<file path="src/rtl/gpr_dumper_pkg.sv">
// Shared constants and state encoding for the GPR debug dump engine.
// Latency: n/a (definitions only).
// Backpressure: n/a (definitions only).
package gpr_dumper_pkg;

    // One word per GPR, then Flag, then the checksum.
    localparam int         DUMP_WORDS    = 34;
    localparam logic [5:0] DUMP_IDX_FLAG = 6'd32;
    localparam logic [5:0] DUMP_IDX_CSUM = 6'(DUMP_WORDS - 1);

    typedef enum logic [1:0] {
        DUMP_IDLE  = 2'd0,
        DUMP_FETCH = 2'd1,
        DUMP_SEND  = 2'd2,
        DUMP_DONE  = 2'd3
    } dump_state_e;

endpackage : gpr_dumper_pkg

</file>
<file path="src/rtl/gpr_dumper.sv">
// Walks GPR 0-31, then Flag, then a 32-bit additive checksum, streaming 34 words.
// Latency: start edge -> out_valid after the next edge; 2 cycles per word minimum.
// Backpressure: words are held stable while out_ready is low; no timeout.
module gpr_dumper
    import gpr_dumper_pkg::*;
(
    input  logic        clk,
    input  logic        reset,
    input  logic        start,
    output logic [4:0]  RdAddr,
    input  logic [31:0] RdData,
    input  logic [31:0] Flag,
    output logic        out_valid,
    input  logic        out_ready,
    output logic [31:0] out_data,
    output logic [5:0]  out_index,
    output logic        busy,
    output logic        done
);

    dump_state_e state_q;
    logic [5:0]  idx_q;
    logic [31:0] sum_q;
    logic        out_valid_q;
    logic [31:0] out_data_q;
    logic [5:0]  out_index_q;
    logic [31:0] fetch_dat_d;

    // Read port follows the word counter; above 31 the address is don't-care.
    assign RdAddr = idx_q[4:0];

    // Select the word for the current index: GPR, then Flag, then checksum.
    always_comb begin
        fetch_dat_d = sum_q;
        if (idx_q < DUMP_IDX_FLAG) begin
            fetch_dat_d = RdData;
        end else if (idx_q == DUMP_IDX_FLAG) begin
            fetch_dat_d = Flag;
        end
    end

    // Dump sequencer: counter, checksum accumulator and registered output word.
    always_ff @(posedge clk) begin
        if (!reset) begin
            state_q     <= DUMP_IDLE;
            idx_q       <= 6'd0;
            sum_q       <= 32'd0;
            out_valid_q <= 1'b0;
            out_data_q  <= 32'd0;
            out_index_q <= 6'd0;
        end else begin
            case (state_q)
                DUMP_IDLE: begin
                    if (start) begin
                        idx_q   <= 6'd0;
                        sum_q   <= 32'd0;
                        state_q <= DUMP_FETCH;
                    end
                end
                DUMP_FETCH: begin
                    out_data_q  <= fetch_dat_d;
                    out_index_q <= idx_q;
                    out_valid_q <= 1'b1;
                    state_q     <= DUMP_SEND;
                end
                DUMP_SEND: begin
                    if (out_valid_q && out_ready) begin
                        out_valid_q <= 1'b0;
                        if (idx_q < DUMP_IDX_CSUM) begin
                            // The checksum word itself is never folded back in.
                            sum_q   <= sum_q + out_data_q;
                            idx_q   <= idx_q + 6'd1;
                            state_q <= DUMP_FETCH;
                        end else begin
                            state_q <= DUMP_DONE;
                        end
                    end
                end
                DUMP_DONE: begin
                    state_q <= DUMP_IDLE;
                end
                default: begin
                    state_q <= DUMP_IDLE;
                end
            endcase
        end
    end

    assign out_valid = out_valid_q;
    assign out_data  = out_data_q;
    assign out_index = out_index_q;
    // Pure state decodes: no path from out_ready to these.
    assign busy      = (state_q != DUMP_IDLE);
    assign done      = (state_q == DUMP_DONE);

endmodule : gpr_dumper
</file>
<file path="config.mk">
export PLATFORM = asap7
export DESIGN_NAME = gpr_dumper
export DESIGN_NICKNAME = d
export VERILOG_FILES = /design/src/rtl/gpr_dumper_pkg.sv /design/src/rtl/gpr_dumper.sv
export SDC_FILE = /design/constraint.sdc
export NUM_CORES = 1
export LEC_CHECK = 0
export ABC_AREA = 1
export BUFFER_PORTS_ARGS = -buffer_cell BUFx2_ASAP7_75t_R
export CAP_MARGIN = 20
export CORE_MARGIN = 1
export CORE_UTILIZATION = 50
export CORNER = BC
export DETAILED_ROUTE_END_ITERATION = 8
export PLACE_DENSITY = 0.75
export SKIP_LAST_GASP = 1
export SYNTH_ARGS = -nofsm -noshare
export SYNTH_HDL_FRONTEND = slang
export SYNTH_SLANG_ARGS = --single-unit
</file>
<file path="constraint.sdc">
# times in ps, capacitances in fF
create_clock -name clk -period 230 [get_ports clk]
set_input_delay 23 -clock clk [delete_from_list [all_inputs] [get_ports clk]]
set_output_delay 23 -clock clk [all_outputs]
set_load 1 [all_outputs]
</file>
Yosys cells after proc, flatten, opt, wreduce, memory -nomap -nowiden

Cells that the tools add are included.

RAM bits: 0
Bits in read-only memories: 0
Logic and storage cells: 41
Bits in latches: 0
Bits in registers: 79
Memories: 0
Output and inout bits: 46

Shifts and indexed selects: 0
$mul: 0
Divide/modulo/power cells: 0
Multiplexer cells: 16
Equal/unequal tests: 7
Bitwise operators: 0
Order comparisons: 2
Reductions and logical operators: 8
Add/sub/neg operators: 2

Operators by type and width:

| operator            | count |
|---|---|
| $mux 32             | 5 |
| $pmux 32 s2         | 1 |
| $add 32x32->32      | 1 |
| $mux 6              | 3 |
| $lt 6x6->1 const B  | 2 |
| $pmux 6 s2          | 1 |
| $pmux 2 s4          | 1 |
| $add 6x1->6 const B | 1 |
| $eq 6x6->1 const B  | 1 |
| $mux 2              | 3 |
| $ne 2x2->1 const B  | 3 |
| $reduce_bool 2->1   | 3 |
| $eq 2x2->1 const B  | 2 |
| $reduce_and 2->1    | 2 |
| $reduce_and 4->1    | 1 |
| $eq 2x1->1 const B  | 1 |
| $logic_not 2->1     | 1 |
| $pmux 1 s2          | 1 |
| $logic_and 1x1->1   | 1 |
| $mux 1              | 1 |

Logic depth before layout (Yosys ltp)

Gate-level depths: netlist of run 1.

Depth after elaboration: 4
Mapped depth: 12
Gate-level depth less buffers: 12

Worst setup path before layout of run 1

No wires, ideal clock.

Kind: register to register
Start: register state_q[1]
End: register idx_q[2]
Setup slack: -1.8 ps
Data arrival time: 216.8 ps
Clock period less this slack: 231.8 ps
Setup time: 15.0 ps
Cell stages (with the launch flop): 11
Cells stage by stage: DFFHQNx1 -> INVx3 -> NAND2x2 -> INVx2 -> AND3x1 -> AOI21x1 -> AO21x2 -> INVx2 -> BUFx3 -> AO21x1 -> AND2x2

Word-level cells in the longest chain between the ends: 3
Elaborated cells on any way between the ends: 8
Those cells by class: 4 x eq/ne; 1 x mux; 3 x reduce/logical

RTL lines:

| item                                                      | RTL line         | RTL |
|---|---|---|
| start, declared                                           | gpr_dumper.sv:21 | `dump_state_e state_q;` |
| start signal, assigned                                    | gpr_dumper.sv:45 | `state_q <= DUMP_IDLE;` |
| start signal, assigned                                    | gpr_dumper.sv:57 | `state_q <= DUMP_FETCH;` |
| start signal, assigned                                    | gpr_dumper.sv:64 | `state_q <= DUMP_SEND;` |
| $eq 2x2->1 or $logic_not 2->1 (tied branches)             | gpr_dumper.sv:52 | `case (state_q)` |
| $ne 2x2->1 (no line) or $reduce_bool 2->1 (tied branches) | -                |  |
| $reduce_and 4->1 (no line)                                | -                |  |
| end signal, assigned                                      | gpr_dumper.sv:72 | `idx_q <= idx_q + 6'd1;` |
| end, declared                                             | gpr_dumper.sv:22 | `logic [5:0] idx_q;` |

Parallel ways exist; a longest one is shown, timed or not.
A chain may end at the register's enable or synchronous reset.

Worst setup path after layout of run 1

Start: register out_data_q[0], in the netlist out_data[0]
End: register sum_q[30]

Word-level cells in the longest chain between the ends: 4

RTL lines:

| item                   | RTL line         | RTL |
|---|---|---|
| start, declared        | gpr_dumper.sv:25 | `logic [31:0] out_data_q;` |
| start signal, assigned | gpr_dumper.sv:61 | `out_data_q <= fetch_dat_d;` |
| $add 32x32->32         | gpr_dumper.sv:71 | `sum_q <= sum_q + out_data_q;` |
| $mux 32                | gpr_dumper.sv:69 | `if (idx_q < DUMP_IDX_CSUM) begin` |
| $mux 32                | gpr_dumper.sv:67 | `if (out_valid_q && out_ready) begin` |
| $pmux 32 s2            | gpr_dumper.sv:52 |  |
| end signal, assigned   | gpr_dumper.sv:71 |  |
| end, declared          | gpr_dumper.sv:23 | `logic [31:0] sum_q;` |

Every way passes these cells. The select of a mux whose other input is x is not followed.

==> results.sh, run 1 <==
export IMPL_timing_final_hold_violations=0
export IMPL_wire_length_reported_by_the_detailed_router_mm=2.502
export IMPL_cts_buffers_inserted=9
export IMPL_number_of_endpoints_failing_setup_at_the_final_stage=0
export IMPL_diodes=0
export IMPL_synthesis_area_per_instance_um2=0.1119
export IMPL_m3WireLength_mm=1.151
export IMPL_fin_crit_ps=229.7
export IMPL_synth_register_bits=79
export IMPL_layout_commonest_cell="BUFx2_ASAP7_75t_R"
export IMPL_htree_num_levels=3
export IMPL_max_slew_worst_pin_slew_ps=93.05
export IMPL_commonest_non_fill_non_tap_cells_in_the_layout="157 x BUFx2_ASAP7_75t_R, 143 x INVx1_ASAP7_75t_R, 117 x NOR2x1_ASAP7_75t_R, 113 x NAND2x1_ASAP7_75t_R, 91 x OAI21x1_ASAP7_75t_R"
export IMPL_area_growth_synth_to_final_pct=19.87
export IMPL_drt_m2_wl_mm=1.053
export IMPL_cp_required_ps=267
export IMPL_critPathCaptureType="flip-flop"
export IMPL_m4_wire_length_um=240
export IMPL_status="finished clean"
export IMPL_gp_congestion=0.5899
export IMPL_floorplan_die_width_um=16.63
export IMPL_detailedRoute_firstIterationViolations=127
export IMPL_clock_network_latency_to_the_later_pin_of_the_worst_skew_pair_ps=51
export IMPL_post_drt_via_cell_ratio=6.727
export IMPL_vdd_ir_drop_worst_v=0.003745
export IMPL_die_area_um2=276.6
export IMPL_finalPower_mw=1.319
export IMPL_grt_remaining_overflow=0
export IMPL_synth_cell_types=34
export IMPL_grt_first_pass_wirelength_mm=3.927
export IMPL_layout_filler_cells=1157
export IMPL_post_route_cells_drive_above_1_share_pct=40.24
export IMPL_length_of_the_first_detailed_routing_pass_in_iterations=3
export IMPL_max_slew_margin_rel_pct=70.92
export IMPL_post_layout_nonfiller_instances=1274
export IMPL_post_dp_hpwl_mm=1.925
export IMPL_peak_freq_mhz=4354
export IMPL_nets=1232
export IMPL_core_area_um2=208.6
export IMPL_ant_nets=0
export IMPL_worstPathMaxFanout=3
export IMPL_largest_net_degree_at_the_start_of_global_routing=48
export IMPL_max_cap_viols=0
export IMPL_clockBufferDepth=2
export IMPL_tritoncts_num_sinks=79
export IMPL_fin_worst_skew_ps=4.664
export IMPL_design_portCount=114
export IMPL_synth_cells=957
export IMPL_min_path_type="in2reg"
export IMPL_synthesis_warnings=1
export IMPL_cts_reportedPaths_clkPinSlew_ps=23
export IMPL_cp_data_arrival_time_ps=267
export IMPL_routed_wire_length_per_instance_um=1.964
export IMPL_floorplan_initialDensity_pct=51.31
export IMPL_cts_tree="built"
export IMPL_number_of_rows_created_at_floorplan=53
export IMPL_syn_nets=1026
export IMPL_fin_crit_sh_pct=99.87
export IMPL_number_of_global_route_vias_before_repair=8067
export IMPL_clock_root_buffer="BUFx4_ASAP7_75t_R"
export IMPL_start_to_end_type_of_the_worst_setup_path="reg2reg"
export IMPL_post_synthesis_cell_area_um2=107.0
export IMPL_placement_io_buffers=113
export IMPL_synth_sequential_area_ratio_pct=21.52
export IMPL_pwr_dens_nw_per_um2=10280
export IMPL_static_leakage_power_nw=86.32
export IMPL_grtUsageTotal_pct=10.94
export IMPL_final_max_slew_violation_count=0
export IMPL_unrepaired_setup_endpoints_after_global_routing="yes"
export IMPL_dieHeight_um=16.63
export IMPL_drt_drc_violations_left=0
export IMPL_numPlacedInstances=1196
export IMPL_detailed_route_via_count=8570
export IMPL_setup_worst_path_start_class="flip-flop"
==> final timing paths <==
path	slack [ps]	cells after the start	endpoint	start
setup / recovery	0.3	12	sum_q[30]	out_data[0]
hold reg to reg	49	2	out_valid	out_valid
setup reg to reg	0.3	12	sum_q[30]	out_data[0]
hold / removal	3	3	out_data[21]	RdData[21]
==> timing repair <==
action	in CTS	in global routing
setup buffers	2	16
endpoints found under the setup margin	1	16
resized for setup	0	10
hold buffers	40	4
endpoints found under the hold margin	27	4
pin swaps	0	28
==> critical path, stage by stage, from the launching register on <==
cell and delay, ps:
DFFHQNx1_ASAP7_75t_R 43, NOR2x1_ASAP7_75t_R 17, FAx1_ASAP7_75t_R 19, INVx1_ASAP7_75t_R 13, NAND2x1_ASAP7_75t_R 18, NOR2x1_ASAP7_75t_R 12
OAI21x1_ASAP7_75t_R 19, NOR2x2_ASAP7_75t_R 18, OAI21x1_ASAP7_75t_R 16, NAND2x1_ASAP7_75t_R 9, AOI21x1_ASAP7_75t_R 10, NAND2x1_ASAP7_75t_R 9
AOI21x1_ASAP7_75t_R 9
==> cell type report <==
class,count,area (um^2),area share [%]
tap,106,3.091,2.409
clock buffer,9,0.9185,0.7158
inverter,148,6.605,5.147
clock inverter,7,1.400,1.091
multi-input combinational,677,73.44,57.23
timing repair buffer,248,19.70,15.35
sequential,79,23.17,18.05
==> kinds of logic (layout without fill, tap and decap cells) <==
family,Yosys count,after routing,synth area share [%]
AND/OR/NAND/NOR,302,302,25.80
XOR/XNOR,63,63,9.439
flip-flops,79,79,21.52
adder cells (fa/ha/maj),1,1,0.1907
AO/OA/AOI/OAI,311,311,33.07
buffers and inverters,201,412,9.984
==> state kept, by name, summed over array words and instances, names as in the netlist <==
name,count
out_data,32
sum_q,32
idx_q,6
out_index,6
state_q,2
out_valid,1
==> power breakdown <==
group	switching [mW]	total (mW)	internal, mW
logic	0.184	0.390	0.206
clock network	0.233	0.355	0.122
registers	0.0233	0.573	0.550
==> cell usage after synthesis, drive strengths merged <==
master	number	area share, %
NOR3	3	0.45
OR2	21	1.7
NAND3	10	1.5
AOI21	78	8.5
XOR2	39	5.8
OA21	82	7.8
NAND2	115	9.5
NOR2	119	9.8
AND3	12	0.98
OA211	3	0.33
OAI22	2	0.27
OAI21	91	9.9
XNOR2	24	3.6
OR4	2	0.19
INV	148	6.2
AO21	20	1.6
DFFHQN	79	22
AOI211	2	0.33
AOI22	1	0.14
AND2	18	1.5
OR5	1	0.11
AO221	15	2.0
FA	1	0.19
AO22	17	2.1
AND4	1	0.095
BUF	53	3.8
==> metal layers <==
| layer | track usage [%] | share of wire [%] | vias up |
|---|---|---|---|
| M1 | - | - | 3483 |
| M2 | 27.22 | 42 | 4580 |
| M3 | 21.09 | 46 | 453 |
| M4 | 2.349 | 9.6 | 54 |
| M5 | 2.505 | 2.2 | 0 |
| M6 | 0 | 0 | 0 |
| M7 | 0 | 0 | - |
==> stage by stage <==
step / setup TNS [ps] / area (um^2) / hold slack (ps) / utilization [%] / worst slack (ps)
finish: 0 / 128.3 / 2.828 / 61.50 / 0.3046
global route: -36.32 / 128.3 / 0.3278 / 61.50 / -7.895
CTS: 0 / 126.3 / 0.1028 / 60.55 / 0.9389
detailed placement: 0 / 120.9 / 47.38 / 57.96 / 4.495
global placement: 0 / 120.9 / 48.06 / 57.96 / 5.060
floorplan: -0.02147 / 107.1 / 32.23 / - / -0.02147
Power figures use the tool's default switching activity.
==> inputs of run 2 (changes only) <==
GPL_TIMING_DRIVEN = 0   (was default)
PLACE_DENSITY = 0.81   (was 0.75)
clock period = 225 ps   (was 230 ps; I/O delays follow)
==> run 2 against run 1 <==
Effect of this change:
- the flow now finishes with violations (setup timing)
- non-clock buffer count grew 16
- via count grew 4.6%
- utilization grew 0.77 points
- first-iteration DRC count shrank 12%
- global-route usage grew 0.80 points
- clock skew shrank 1.2 ps
==> results.sh, run 2 (synthesized netlist as in run 1, its figures left out) <==
export IMPL_peak_freq_mhz=4217
export IMPL_number_of_endpoints_failing_setup_at_the_final_stage=8
export IMPL_max_stage_delay_ps=44
export IMPL_floorplan_die_width_um=16.63
export IMPL_worst_setup_path_startpoint="out_data[0]"
export IMPL_detailedRoute_firstIterationViolations=112
export IMPL_routed_wire_length_per_instance_um=2.112
export IMPL_worstRegToRegCells=12
export IMPL_endpoint="sum_q[30]"
export IMPL_nets=1248
export IMPL_max_slew_worst_pin_slew_ps=64.25
export IMPL_final_seq_area_um2=23.42
export IMPL_die_area_um2=276.6
export IMPL_critical_path_top_delay_family="simple AND/OR/NAND/NOR gates"
export IMPL_clockBufferDepth=2
export IMPL_fin_crit_ps=237.1
export IMPL_vdd_ir_drop_worst_v=0.003527
export IMPL_max_slew_margin_rel_pct=79.92
export IMPL_worstPathMaxFanout=3
export IMPL_cts_tree="built"
export IMPL_worstReg2RegStart="out_data[0]"
export IMPL_start_to_end_type_of_the_worst_setup_path="reg2reg"
export IMPL_largest_net_degree_at_the_start_of_global_routing=15
export IMPL_fin_crit_sh_pct=105.4
export IMPL_failed_checks="setup timing"
export IMPL_worst_slack_ps=-12.14
export IMPL_core_area_um2=208.6
export IMPL_length_of_the_first_detailed_routing_pass_in_iterations=4
export IMPL_commonest_non_fill_non_tap_cells_in_the_layout="189 x BUFx2_ASAP7_75t_R, 140 x INVx1_ASAP7_75t_R, 113 x NOR2x1_ASAP7_75t_R, 104 x NAND2x1_ASAP7_75t_R, 91 x OAI21x1_ASAP7_75t_R"
export IMPL_area_growth_synth_to_final_pct=21.37
export IMPL_pwr_dens_nw_per_um2=10450
export IMPL_critical_path_depth=12
export IMPL_dpl_cell_area_um2=118.4
export IMPL_grt_remaining_overflow=0
export IMPL_final_core_utilization_pct=62.27
export IMPL_status="complete, but fails checks"
export IMPL_timing_critical_path_cells="NOR2x1 -> FAx1 -> INVx1 -> NAND2x1 -> NOR2x1 -> OAI21x1 -> NOR2x1 -> OAI21x1 -> NAND2x1 -> AOI21x1 -> NAND2x1 -> AOI21x1"
export IMPL_gp_congestion=0.6049
export IMPL_detailed_route_via_count=8963
export IMPL_path_buf_inv=1
export IMPL_post_route_cells_drive_above_1_share_pct=43.92
export IMPL_number_of_rows_created_at_floorplan=53
export IMPL_worst_path_max_delay_cell="DFFHQNx1_ASAP7_75t_R"
export IMPL_wire_length_reported_by_the_detailed_router_mm=2.725
export IMPL_tritoncts_num_sinks=79
export IMPL_post_dp_hpwl_mm=2.081
export IMPL_unrepaired_setup_endpoints_after_global_routing="yes"
export IMPL_layout_filler_cells=1107
export IMPL_number_of_global_route_vias_before_repair=8172
export IMPL_cp_data_arrival_time_ps=275
export IMPL_cts_buffers_inserted=9
export IMPL_static_leakage_power_nw=88.97
export IMPL_diodes=0
export IMPL_htree_num_levels=3
export IMPL_cp_required_ps=263
export IMPL_regToRegSetupSlack_ps=-12
export IMPL_clock_root_buffer="BUFx4_ASAP7_75t_R"
export IMPL_floorplan_initialDensity_pct=51.31
export IMPL_drt_drc_violations_left=0
export IMPL_placement_io_buffers=112
export IMPL_clock_network_latency_to_the_later_pin_of_the_worst_skew_pair_ps=50
export IMPL_final_max_slew_violation_count=0
export IMPL_min_path_type="in2reg"
export IMPL_ant_nets=0
export IMPL_r2r_end="sum_q[30]"
export IMPL_post_drt_via_cell_ratio=6.948
export IMPL_layout_cell_area_non_filler_um2=129.9
export IMPL_layout_commonest_cell="BUFx2_ASAP7_75t_R"
export IMPL_design_portCount=114
export IMPL_critPathCaptureType="flip-flop"
export IMPL_fin_worst_skew_ps=3.446
export IMPL_dieHeight_um=16.63
export IMPL_grt_first_pass_wirelength_mm=4.128
export IMPL_cts_reportedPaths_clkPinSlew_ps=21
export IMPL_timing_final_hold_violations=0
export IMPL_multi_input_comb_area_um2=74.26
export IMPL_max_cap_viols=0
export IMPL_setup_worst_path_start_class="flip-flop"
export IMPL_grtUsageTotal_pct=11.74
[run 2: cell count changes in the layout (fill, tap and decap cells not counted), moves of 4 or more]
| cell | previous run | this run |
|---|---|---|
| NAND2x2_ASAP7_75t_R | 2 | 11 |
| DFFHQNx2_ASAP7_75t_R | 9 | 26 |
| BUFx2_ASAP7_75t_R | 157 | 189 |
| DFFHQNx1_ASAP7_75t_R | 70 | 53 |
| NOR2x2_ASAP7_75t_R | 2 | 6 |
| NAND2x1_ASAP7_75t_R | 113 | 104 |
| NOR2x1_ASAP7_75t_R | 117 | 113 |
| BUFx3_ASAP7_75t_R | 86 | 70 |
[run 2: repair_timing]
item	CTS	global route
endpoints found under the hold margin	29	0
resized for setup	11	47
endpoints found under the setup margin	38	45
pin swaps	16	31
setup buffers	22	35
hold buffers	42	0
[run 2: cell type report]
class,count,share of cell area [%]
multi-input combinational,677,57.15
clock buffer,11,0.9427
buffer,53,3.344
timing repair buffer,211,12.66
inverter,148,5.117
tap,106,2.379
sequential,79,18.02
clock inverter,5,0.3816
[run 2: metal layers]
metal	wire length (um)	GRT usage (%)
M2	1056	28.59
M4	335	3.433
M5	57	2.447
M6	3	0
M3	1272	22.63
M7	0	0
[run 2: worst min-delay path, stage by stage]
cell and delay, ps:
BUFx2_ASAP7_75t_R 11, AO221x1_ASAP7_75t_R 18, OA21x2_ASAP7_75t_R 16
[run 2: worst min path at each step]
stage | start | end | cells after the start
global placement | out_valid | out_valid | 2
global route | Flag[5] | out_data[5] | 3
floorplan | start | state_q[0] | 2
CTS | Flag[5] | out_data[5] | 3
detailed placement | out_valid | out_valid | 2
finish | RdData[14] | out_data[14] | 3
[run 2: metrics by stage]
stage / hold slack [ps] / std cells / setup TNS [ps] / total power [mW] / setup WS, ps
3_5_place_dp: 47.44 / 1175 / -749.4 / 0.9613 / -28.75
2_1_floorplan: 31.73 / 957 / -29.91 / 0.8793 / -3.322
4_1_cts: 0.1152 / 1255 / -15.55 / 1.337 / -5.361
6_report: 3.365 / 1290 / -57.97 / 1.357 / -12.14
3_3_place_gp: 47.03 / 1175 / -708.9 / 0.9584 / -28.23
5_1_grt: 0.8171 / 1290 / -131.8 / 1.391 / -21.41
[run 2: where the power goes]
part | total [mW] | leakage, nW | internal (mW) | switching, mW
clock | 0.369 | 1.35 | 0.149 | 0.220
sequential | 0.600 | 14.1 | 0.565 | 0.0345
combinational | 0.388 | 73.6 | 0.203 | 0.185
==> inputs of run 3 (changes only) <==
ABC_AREA = default   (was 1)
CORE_UTILIZATION = 40   (was 50)
PLACE_DENSITY = 0.7   (was 0.81)
==> run 3 against run 2 <==
Effect of this change:
- the flow still finishes with violations (setup timing)
- cell count is 15% lower
- global-route usage is 1.3 points lower
- clock skew hardly changed
- wire length is 2.3% lower
- synthesized cell count is 15% lower
- fmax is 14% lower
- clock power is 50% higher
- die area is 11% higher
- sequential share of layout area is 2.1 points higher
- count of clock-buffer cells in the layout is 3 higher
- sequential cell count stayed put
- first-iteration DRC count is 99% higher
- critical endpoint is now sum_q[28]
==> results.sh, run 3 <==
export IMPL_status="complete, but fails checks"
export IMPL_failed_checks="setup timing"
export IMPL_synth_top_area_share_pct=23.88
export IMPL_post_dp_hpwl_mm=1.973
export IMPL_synth_area_leader_cell="DFFHQNx1_ASAP7_75t_R"
export IMPL_final_core_utilization_pct=48.14
export IMPL_wire_length_reported_by_the_detailed_router_mm=2.663
export IMPL_p_comb_share_pct=24.4
export IMPL_post_drt_via_cell_ratio=7.607
export IMPL_layout_commonest_cell="BUFx2_ASAP7_75t_R"
export IMPL_number_of_endpoints_failing_setup_at_the_final_stage=38
export IMPL_finalPower_mw=1.523
export IMPL_worst_slack_ps=-49.50
export IMPL_yosysMostFrequentCell="INVx1_ASAP7_75t_R"
export IMPL_post_route_cells_drive_above_1_share_pct=51.48
export IMPL_clock_root_buffer="BUFx4_ASAP7_75t_R"
export IMPL_vdd_ir_drop_worst_v=0.004862
export IMPL_cts_buffers_inserted=9
export IMPL_power_clock_fraction_pct=36.4
export IMPL_synth_top_cells_by_area="DFFHQNx1_ASAP7_75t_R 24%, OA21x2_ASAP7_75t_R 6.0%, OA211x2_ASAP7_75t_R 5.9%"
export IMPL_pwr_dens_nw_per_um2=13270
export IMPL_floorplan_die_width_um=17.53
export IMPL_floorplan_initialDensity_pct=40.45
export IMPL_power_report_internal_total_mw=1.103
export IMPL_critPathCaptureType="flip-flop"
export IMPL_largest_net_degree_at_the_start_of_global_routing=15
export IMPL_max_stage_delay_ps=44
export IMPL_grtUsageTotal_pct=10.45
export IMPL_synth_register_bits=79
export IMPL_static_leakage_power_nw=81.59
export IMPL_syn_nets=884
export IMPL_post_layout_nonfiller_instances=1091
export IMPL_unrepaired_setup_endpoints_after_global_routing="yes"
export IMPL_cts_tree="built"
export IMPL_path_buf_inv=1
export IMPL_whs_ps=5.938
export IMPL_async_flop_share_pct=0
export IMPL_synthesis_warnings=1
export IMPL_post_place_ws_ps=-63.80
export IMPL_max_slew_worst_pin_slew_ps=56.96
export IMPL_grt_first_pass_wirelength_mm=4.000
export IMPL_worstPathMaxFanout=3
export IMPL_synth_sequential_area_ratio_pct=23.88
export IMPL_clockBufferDepth=2
export IMPL_power_frac_seq_pct=39.2
export IMPL_synthesis_area_per_instance_um2=0.1184
export IMPL_drt_m2_wl_mm=1.031
export IMPL_diodes=0
export IMPL_worstRegToRegCells=11
export IMPL_worst_path_max_delay_cell="DFFHQNx1_ASAP7_75t_R"
export IMPL_dieHeight_um=17.53
export IMPL_gp_congestion=0.5965
export IMPL_max_cap_viols=0
export IMPL_peak_freq_mhz=3643
export IMPL_area_growth_synth_to_final_pct=19.01
export IMPL_length_of_the_first_detailed_routing_pass_in_iterations=4
export IMPL_synth_cell_types=43
export IMPL_detailedRoute_firstIterationViolations=223
export IMPL_numPlacedInstances=1042
export IMPL_die_area_um2=307.3
export IMPL_nets=1041
export IMPL_max_slew_margin_rel_pct=82.20
export IMPL_timing_critical_path_cells="INVx1 -> FAx1 -> MAJx2 -> MAJx2 -> OR3x1 -> AOI211x1 -> AO21x2 -> AO21x1 -> XNOR2x2 -> OAI21x1 -> OA21x2"
export IMPL_layout_cell_area_non_filler_um2=114.8
export IMPL_fin_worst_skew_ps=3.431
export IMPL_placement_io_buffers=113
export IMPL_fin_crit_sh_pct=122.0
export IMPL_htree_num_levels=3
export IMPL_number_of_rows_created_at_floorplan=57
export IMPL_setup_total_negative_slack_ps=-1070
export IMPL_layout_filler_cells=1270
export IMPL_core_area_um2=238.5
export IMPL_final_max_slew_violation_count=0
export IMPL_post_synthesis_cell_area_um2=96.48
export IMPL_commonest_non_fill_non_tap_cells_in_the_layout="168 x BUFx2_ASAP7_75t_R, 95 x INVx1_ASAP7_75t_R, 73 x DFFHQNx1_ASAP7_75t_R, 60 x AO21x1_ASAP7_75t_R, 59 x AND3x1_ASAP7_75t_R"
export IMPL_synthTopCellsByCount="97 x INVx1_ASAP7_75t_R, 79 x DFFHQNx1_ASAP7_75t_R, 64 x AO21x1_ASAP7_75t_R, 60 x BUFx2_ASAP7_75t_R, 59 x AND3x1_ASAP7_75t_R"
export IMPL_critical_path_depth=11
export IMPL_start_to_end_type_of_the_worst_setup_path="reg2reg"
export IMPL_power_net_switching_mw=0.4204
export IMPL_synth_cells=815
export IMPL_cts_reportedPaths_clkPinSlew_ps=20
export IMPL_tritoncts_num_sinks=79
export IMPL_routed_wire_length_per_instance_um=2.441
export IMPL_endpoint="sum_q[28]"
export IMPL_critPathMostFrequentCell="MAJx2_ASAP7_75t_R"
export IMPL_cp_required_ps=267
export IMPL_detailed_route_via_count=8299
export IMPL_clock_network_latency_to_the_later_pin_of_the_worst_skew_pair_ps=50
export IMPL_ant_nets=0
export IMPL_design_portCount=114
export IMPL_min_path_type="in2reg"
export IMPL_worst_setup_path_startpoint="sum_q[1]"
export IMPL_timing_final_hold_violations=0
export IMPL_cp_data_arrival_time_ps=316
export IMPL_regToRegSetupSlack_ps=-50
export IMPL_fin_crit_ps=274.5
export IMPL_synthFlopType="DFFHQNx1_ASAP7_75t_R"
export IMPL_setup_worst_path_start_class="flip-flop"
export IMPL_number_of_global_route_vias_before_repair=7566
export IMPL_grt_remaining_overflow=0
export IMPL_swShare_pct=27.60
export IMPL_drt_drc_violations_left=0
export IMPL_m3WireLength_mm=1.272
export IMPL_worstReg2RegStart="sum_q[1]"
export IMPL_dpl_cell_area_um2=108.4
export IMPL_r2r_end="sum_q[28]"
export IMPL_critical_path_top_delay_family="compound AO/OA/AOI/OAI gates"
export IMPL_m4_wire_length_um=295
## run 3: changes by cell type after synthesis, sizes merged, moves of 14 or more
cell,previous run,this run
NOR2,119,28
NAND2,115,28
AOI21,78,3
OAI21,91,23
INV,148,97
AND3,12,59
OA211,3,49
AO21,20,64
OR3,0,37
OA21,82,57
MAJ,0,24
AO221,15,36
AO22,17,3
## run 3: routing by layer
| layer | track usage, % | part of all wire, % |
|---|---|---|
| M7 | 0 | 0 |
| M6 | 0 | 0 |
| M5 | 2.071 | 2.4 |
| M4 | 2.810 | 11 |
| M3 | 21.27 | 48 |
| M2 | 24.51 | 39 |
## run 3: logic make-up (layout without fill, tap and decap cells)
family                     count (synthesis)  after routing  synth area share, %
AOI/OAI and AO/OA                        263            263                32.08
and+or+nand+nor                          229            229                21.60
adders and majority gates                 25             25                3.476
buffers and inverters                    162            324                9.476
DFF                                       79             79                23.88
xor gates and xnor gates                  57             57                9.491
## run 3: how the worst min path moves through the flow
stage                     startpoint      endpoint  slack, ps  depth (start not counted)
final                       Flag[23]  out_data[23]          6                          3
after CTS                   Flag[18]  out_data[18]          5                          3
after global routing        Flag[23]  out_data[23]          4                          3
after global placement     sum_q[29]     sum_q[29]         44                          1
after detailed placement   sum_q[29]     sum_q[29]         45                          1
after floorplan                start    state_q[0]         38                          2
## run 3: worst register-to-register path: cells and delay by family (launching register included)
family	cells	stage delay [ps]
AOI/OAI and AO/OA	5	90
adders and majority gates	3	67
buffers and inverters	1	15
and+or+nand+nor	1	24
DFF	1	44
xor gates and xnor gates	1	28
## run 3: what timing repair did
action | in CTS | in global routing
hold buffers | 2 | 0
setup buffers | 25 | 6
resized for setup | 9 | 4
hold endpoints to repair | 2 | 0
setup endpoints to repair | 38 | 38
pin swaps | 32 | 37
## run 3: power groups by stage
stage	registers, mW	clock network [mW]	logic, mW
3_5_place_dp	0.619	0	0.361
5_1_grt	0.599	0.574	0.386
4_1_cts	0.598	0.556	0.368
3_3_place_gp	0.619	0	0.359
6_report	0.598	0.554	0.371
2_1_floorplan	0.615	0	0.280
## run 3: cell type report
class                      instances  area (um^2)  area share [%]
inverter                          97        4.272           3.721
clock inverter                     2       0.3937          0.3429
buffer                            65        5.176           4.508
timing repair buffer             146        11.27           9.816
clock buffer                      14        2.697           2.349
sequential                        79        23.12           20.14
tap                              114        3.324           2.895
multi-input combinational        574        64.56           56.23
